<file path="config.mk">
export PLATFORM = ihp-sg13g2
export DESIGN_NAME = sobel_frame_packer
export DESIGN_NICKNAME = d
export VERILOG_FILES = /design/src/rtl/sobel_frame_packer.sv
export SDC_FILE = /design/constraint.sdc
export NUM_CORES = 2
export LEC_CHECK = 0
export BUFFER_PORTS_ARGS = -buffer_cell sg13g2_buf_2
export CORE_AREA = 18 18 872 875
export CTS_CLUSTER_DIAMETER = 50
export DETAILED_ROUTE_END_ITERATION = 8
export DIE_AREA = 0 0 890 893
export GPL_TIMING_DRIVEN = 1
export PLACE_DENSITY_LB_ADDON = 0.05
export SLEW_MARGIN = 10
export SYNTH_ARGS = -nofsm -noshare
export SYNTH_HDL_FRONTEND = slang
export SYNTH_SLANG_ARGS = --single-unit
</file>
<file path="constraint.sdc">
create_clock -name clk -period 2.59 [get_ports clk]
set_input_delay 0.777 -clock clk [delete_from_list [all_inputs] [get_ports clk]]
set_output_delay 0.777 -clock clk [all_outputs]
set_load 0.02 [all_outputs]
</file>
<file path="src/rtl/sobel_frame_packer.sv">
// Sobel frame packer: buffers one camera frame of Sobel pixels in a FIFO
// and streams header, pixels and a 16-bit pixel-count trailer to a UART.
module sobel_frame_packer #(
   parameter int            DW      = 8,
   parameter int            FIFO_AW = 9,
   parameter logic [DW-1:0] HDR0    = 8'hAA,
   parameter logic [DW-1:0] HDR1    = 8'h55
) (
   input  logic          clk,
   input  logic          rst,
   input  logic          VSYNC,
   input  logic          pix_valid,
   input  logic [DW-1:0] pix_data,
   input  logic          tx_busy,
   output logic          tx_start,
   output logic [DW-1:0] tx_data,
   output logic          frame_active,
   output logic          overflow,
   output logic [7:0]    skip_cnt
);

   localparam int DEPTH = 1 << FIFO_AW;

   typedef enum logic [2:0] {
      IDLE, SEND_H0, SEND_H1, STREAM, READ, TRL_LO, TRL_HI, WAIT_TX
   } state_t;

   state_t state, state_d;
   state_t ret, ret_d;

   logic               vsync_q;
   logic               frame_start, frame_end, accept;
   logic               push, pop, full, empty;
   logic               issue;
   logic [DW-1:0]      byte_d;
   logic [15:0]        pix_cnt;
   logic [FIFO_AW-1:0] wr_ptr, rd_ptr;
   logic [FIFO_AW:0]   count;
   logic [DW-1:0]      rd_data;
   logic [DW-1:0]      mem [DEPTH];

   assign frame_start = vsync_q & ~VSYNC;
   assign frame_end   = ~vsync_q & VSYNC;
   assign accept      = frame_start & (state == IDLE);
   assign full        = (count == (FIFO_AW+1)'(DEPTH));
   assign empty       = (count == '0);
   assign push        = pix_valid & frame_active & ~full;

   // vsync_q resets low so a frame already in progress is never adopted
   always_ff @(posedge clk or negedge rst) begin
      if (!rst) begin
         vsync_q      <= 1'b0;
         frame_active <= 1'b0;
         overflow     <= 1'b0;
         skip_cnt     <= 8'd0;
         pix_cnt      <= 16'd0;
      end else begin
         vsync_q <= VSYNC;
         if (accept) begin
            frame_active <= 1'b1;
            overflow     <= 1'b0;
         end else if (frame_end) begin
            frame_active <= 1'b0;
         end
         if (frame_start && state != IDLE)
            skip_cnt <= skip_cnt + 8'd1;
         if (pix_valid && frame_active && full)
            overflow <= 1'b1;
         if (accept)
            pix_cnt <= 16'd0;
         else if (push && pix_cnt != 16'hFFFF)
            pix_cnt <= pix_cnt + 16'd1;
      end
   end

   always_ff @(posedge clk or negedge rst) begin
      if (!rst) begin
         wr_ptr <= '0;
         rd_ptr <= '0;
         count  <= '0;
      end else begin
         if (push)
            wr_ptr <= wr_ptr + FIFO_AW'(1);
         if (pop)
            rd_ptr <= rd_ptr + FIFO_AW'(1);
         if (push && !pop)
            count <= count + (FIFO_AW+1)'(1);
         else if (pop && !push)
            count <= count - (FIFO_AW+1)'(1);
      end
   end

   always_ff @(posedge clk) begin
      if (push)
         mem[wr_ptr] <= pix_data;
      if (pop)
         rd_data <= mem[rd_ptr];
   end

   always_comb begin
      state_d = state;
      ret_d   = ret;
      issue   = 1'b0;
      byte_d  = '0;
      pop     = 1'b0;
      unique case (state)
         IDLE:
            if (accept)
               state_d = SEND_H0;
         SEND_H0:
            if (!tx_busy) begin
               issue  = 1'b1;
               byte_d = HDR0;
               ret_d  = SEND_H1;
            end
         SEND_H1:
            if (!tx_busy) begin
               issue  = 1'b1;
               byte_d = HDR1;
               ret_d  = STREAM;
            end
         STREAM:
            if (!empty) begin
               pop     = 1'b1;
               state_d = READ;
            end else if (!frame_active) begin
               state_d = TRL_LO;
            end
         READ:
            if (!tx_busy) begin
               issue  = 1'b1;
               byte_d = rd_data;
               ret_d  = STREAM;
            end
         TRL_LO:
            if (!tx_busy) begin
               issue  = 1'b1;
               byte_d = DW'(pix_cnt[7:0]);
               ret_d  = TRL_HI;
            end
         TRL_HI:
            if (!tx_busy) begin
               issue  = 1'b1;
               byte_d = DW'(pix_cnt[15:8]);
               ret_d  = IDLE;
            end
         // tx_start is high only in the first WAIT_TX cycle
         WAIT_TX:
            if (!tx_start && !tx_busy)
               state_d = ret;
         default:
            state_d = IDLE;
      endcase
      if (issue)
         state_d = WAIT_TX;
   end

   always_ff @(posedge clk or negedge rst) begin
      if (!rst) begin
         state    <= IDLE;
         ret      <= IDLE;
         tx_start <= 1'b0;
         tx_data  <= '0;
      end else begin
         state    <= state_d;
         ret      <= ret_d;
         tx_start <= issue;
         if (issue)
            tx_data <= byte_d;
      end
   end

endmodule

</file>
==> flow_metrics.env <==
export IMPL_status="complete, but fails checks"
export IMPL_violations="max-fanout violations"
export IMPL_root_buffer="buf_16"
export IMPL_dieArea_um2=794800
export IMPL_design_area_um2=444700
export IMPL_grtUsageTotal=0.1358
export IMPL_synth_ff_type="dfrbpq_1"
export IMPL_final_cells=19670
export IMPL_insertion_delay_ns=0.58
export IMPL_port_buffers=31
export IMPL_finalSetupViolCount=0
export IMPL_tritoncts="built"
export IMPL_cpPeakStageDelay_ns=0.29
export IMPL_gp_congestion=0.4820
export IMPL_worstSetupPathType="reg2reg"
export IMPL_endpoint_kind="register"
export IMPL_post_route_min_period_ns=2.551
export IMPL_synth_seq_area_share=0.5624
export IMPL_crit_family="buffers and inverters"
export IMPL_mostFrequentLayoutCell="mux2_1"
export IMPL_fillers=33750
export IMPL_synth_distinct_cells=41
export IMPL_cap_violations=0
export IMPL_start_util=0.4987
export IMPL_worst_clock_skew_ns=0.02024
export IMPL_die_w_um=890
export IMPL_coreArea_um2=729100
export IMPL_crit_chain="buf_8 > buf_8 > buf_1 > buf_2 > buf_1 > mux4_1 > mux4_1 > a22oi_1 > and2_2 > nor3_2 > a221oi_1 > nand3_1"
export IMPL_placementRows=226
export IMPL_layout_common_cells="4243 x mux2_1, 4172 x dfrbpq_1, 4104 x tiehi, 1241 x buf_1, 1011 x mux4_1"
export IMPL_via_per_inst=6.127
export IMPL_placed_area_um2=398500
export IMPL_synth_cells=13350
export IMPL_drv_fanout=4
export IMPL_grt_pass1_vias=129200
export IMPL_critPathLaunchType="register"
export IMPL_irDropWorstVdd_mv=18.04
export IMPL_grt_setup_unrepaired="true"
export IMPL_finalMaxSlewViolations=0
export IMPL_period_share=0.9850
export IMPL_num_vias=120500
export IMPL_slew_headroom=0.5608
export IMPL_yosys_warnings=1
export IMPL_drt_pass1_iterations=5
export IMPL_n_tap_cell=0
export IMPL_dp_cells=18360
export IMPL_crit_slowest_cell="mux4_1"
export IMPL_clk_path_buf_depth=5
export IMPL_power_mw=208.1
export IMPL_nets=19240
export IMPL_drive_gt1_frac=0.1339
export IMPL_postRouteAntennaNets=0
export IMPL_cp_required_ns=3.01
export IMPL_max_freq_mhz=392.0
export IMPL_power_density_nw_per_um2=468.0
export IMPL_crit_buf_inv=5
export IMPL_arrival_ns=2.97
export IMPL_wl_per_cell_um=43.80
export IMPL_gr_total_overflow=0
export IMPL_io_pins=32
export IMPL_antenna_found_initial=30
export IMPL_route_final_wire_length_um=861600
export IMPL_max_slew_worst_pin_slew_ns=1.101
export IMPL_syn_avg_cell_area_um2=27.23
export IMPL_cts_clk_slew_worst_paths_ns=0.02
export IMPL_numCtsBuffers=858
export IMPL_critPathMaxFanout=8
export IMPL_htreeDepth=7
export IMPL_hp_class="reg2reg"
export IMPL_p_leak_nw=21250
export IMPL_hold_viol=0
export IMPL_hpwl_um=655200
export IMPL_grt_pass1_wl_um=1186000
export IMPL_drc_errors=0
export IMPL_cts_sinks=4174
export IMPL_drtIter0Drc=6660
export IMPL_grt_max_degree=17
export IMPL_synth_seq_cells=4174
export IMPL_area_delta_synth_final_pct=22.32
export IMPL_syn_area_um2=363600
export IMPL_fp_dieH_um=893
## worst reg2reg max path, stage delays in order (launching register included)
cell and delay (ns):
dfrbpq_2 0.21, buf_8 0.13, buf_8 0.14, buf_1 0.10, buf_2 0.20, buf_1 0.26, mux4_1 0.29, mux4_1 0.24
a22oi_1 0.10, and2_2 0.18, nor3_2 0.09, a221oi_1 0.27, nand3_1 0.19
## layout make-up
cell class	instances	area [um^2]	share of cell area
tie	4104	29790	0.06698
clock buffer	1008	43390	0.09758
sequential	4174	204500	0.4598
clock inverter	290	2048	0.004606
antenna	9	48.99	0.0001102
inverter	38	214.1	0.0004814
timing repair buffer	2542	28410	0.06388
multi-input combinational	7506	136300	0.3066
## where the power goes
group          switching, mW  total [mW]  internal (mW)
logic                   19.3        41.3           22.0
clock network           23.9        78.0           54.1
registers              0.470        88.8           88.4
total                   43.7         208            164
## path summary, 6_finish.rpt
path,start,slack (ns),end,cells past startpoint
worst min register to register,skip_cnt[7],0.28,skip_cnt[7],1
worst min-delay path,skip_cnt[7],0.28,skip_cnt[7],1
max in group asynchronous,rst,1.58,count[7],4
worst max register to register,rd_ptr[0],0.04,rd_data[0],12
worst max-delay path,rd_ptr[0],0.04,rd_data[0],12
min in group asynchronous,rst,0.47,state[2],1
## timing repair
action,CTS,global route
setup buffers,2,3
gates resized for setup,51,92
pin swaps,12,27
cloned,0,0
endpoints found under the setup margin,8,133
endpoints found under the hold margin,0,1
hold buffers,0,1
## cell usage after synthesis, types with 129 or more instances
cell	instances	area share
dfrbpq_1	4174	0.56
nand2_1	425	0.0085
nor2_1	416	0.0083
buf_4	436	0.017
buf_8	364	0.024
buf_2	229	0.0057
mux2_1	4247	0.21
nand3_1	129	0.0032
nand2b_1	215	0.0054
mux4_1	1011	0.11
o21ai_1	257	0.0064
buf_1	561	0.011
a22oi_1	172	0.0051
## registers in the layout, summed over array words and instances (netlist names)
name / count
mem: 4096
pix_cnt: 16
count: 10
rd_ptr: 9
wr_ptr: 9
rd_data: 8
skip_cnt: 8
tx_data: 8
ret: 3
state: 3
frame_active: 1
overflow: 1
tx_start: 1
vsync_q: 1
## metrics by stage
| step | worst slack (ns) | hold WS (ns) | setup TNS [ns] | util |
|---|---|---|---|---|
| after detailed placement | -0.6645 | 0.2721 | -23.29 | 0.5466 |
| final | 0.03878 | 0.2757 | 0 | 0.6100 |
| after floorplan | 0.5722 | 0.2735 | 0 | - |
| after CTS | 0.003692 | 0.003990 | 0 | 0.6093 |
| after global routing | -0.01803 | 0.1496 | -0.1936 | 0.6099 |
| after global placement | -0.2690 | 0.2700 | -20.11 | 0.5465 |
## metal layers
| metal | vias up | wire [um] | track usage | share of wire |
|---|---|---|---|---|
| Metal5 | - | 4727 | 0.002381 | 0.0055 |
| Metal1 | 61110 | - | - | - |
| Metal4 | 145 | 25720 | 0.005952 | 0.030 |
| Metal2 | 57010 | 418800 | 0.2993 | 0.49 |
| Metal3 | 2253 | 412300 | 0.2399 | 0.48 |
## cells by family (layout without fill, tap and decap cells)
group | after synthesis | after routing | share of synthesized area
mux | 5258 | 5258 | 0.3179
flops | 4174 | 4174 | 0.5624
buf+inv | 1672 | 3878 | 0.06324
simple gates | 1560 | 1560 | 0.03627
compound gates | 640 | 640 | 0.01821
xor+xnor | 48 | 48 | 0.001916
other cells | 1 | 4113 | 0.00001996
(Power assumes the default switching activity.)
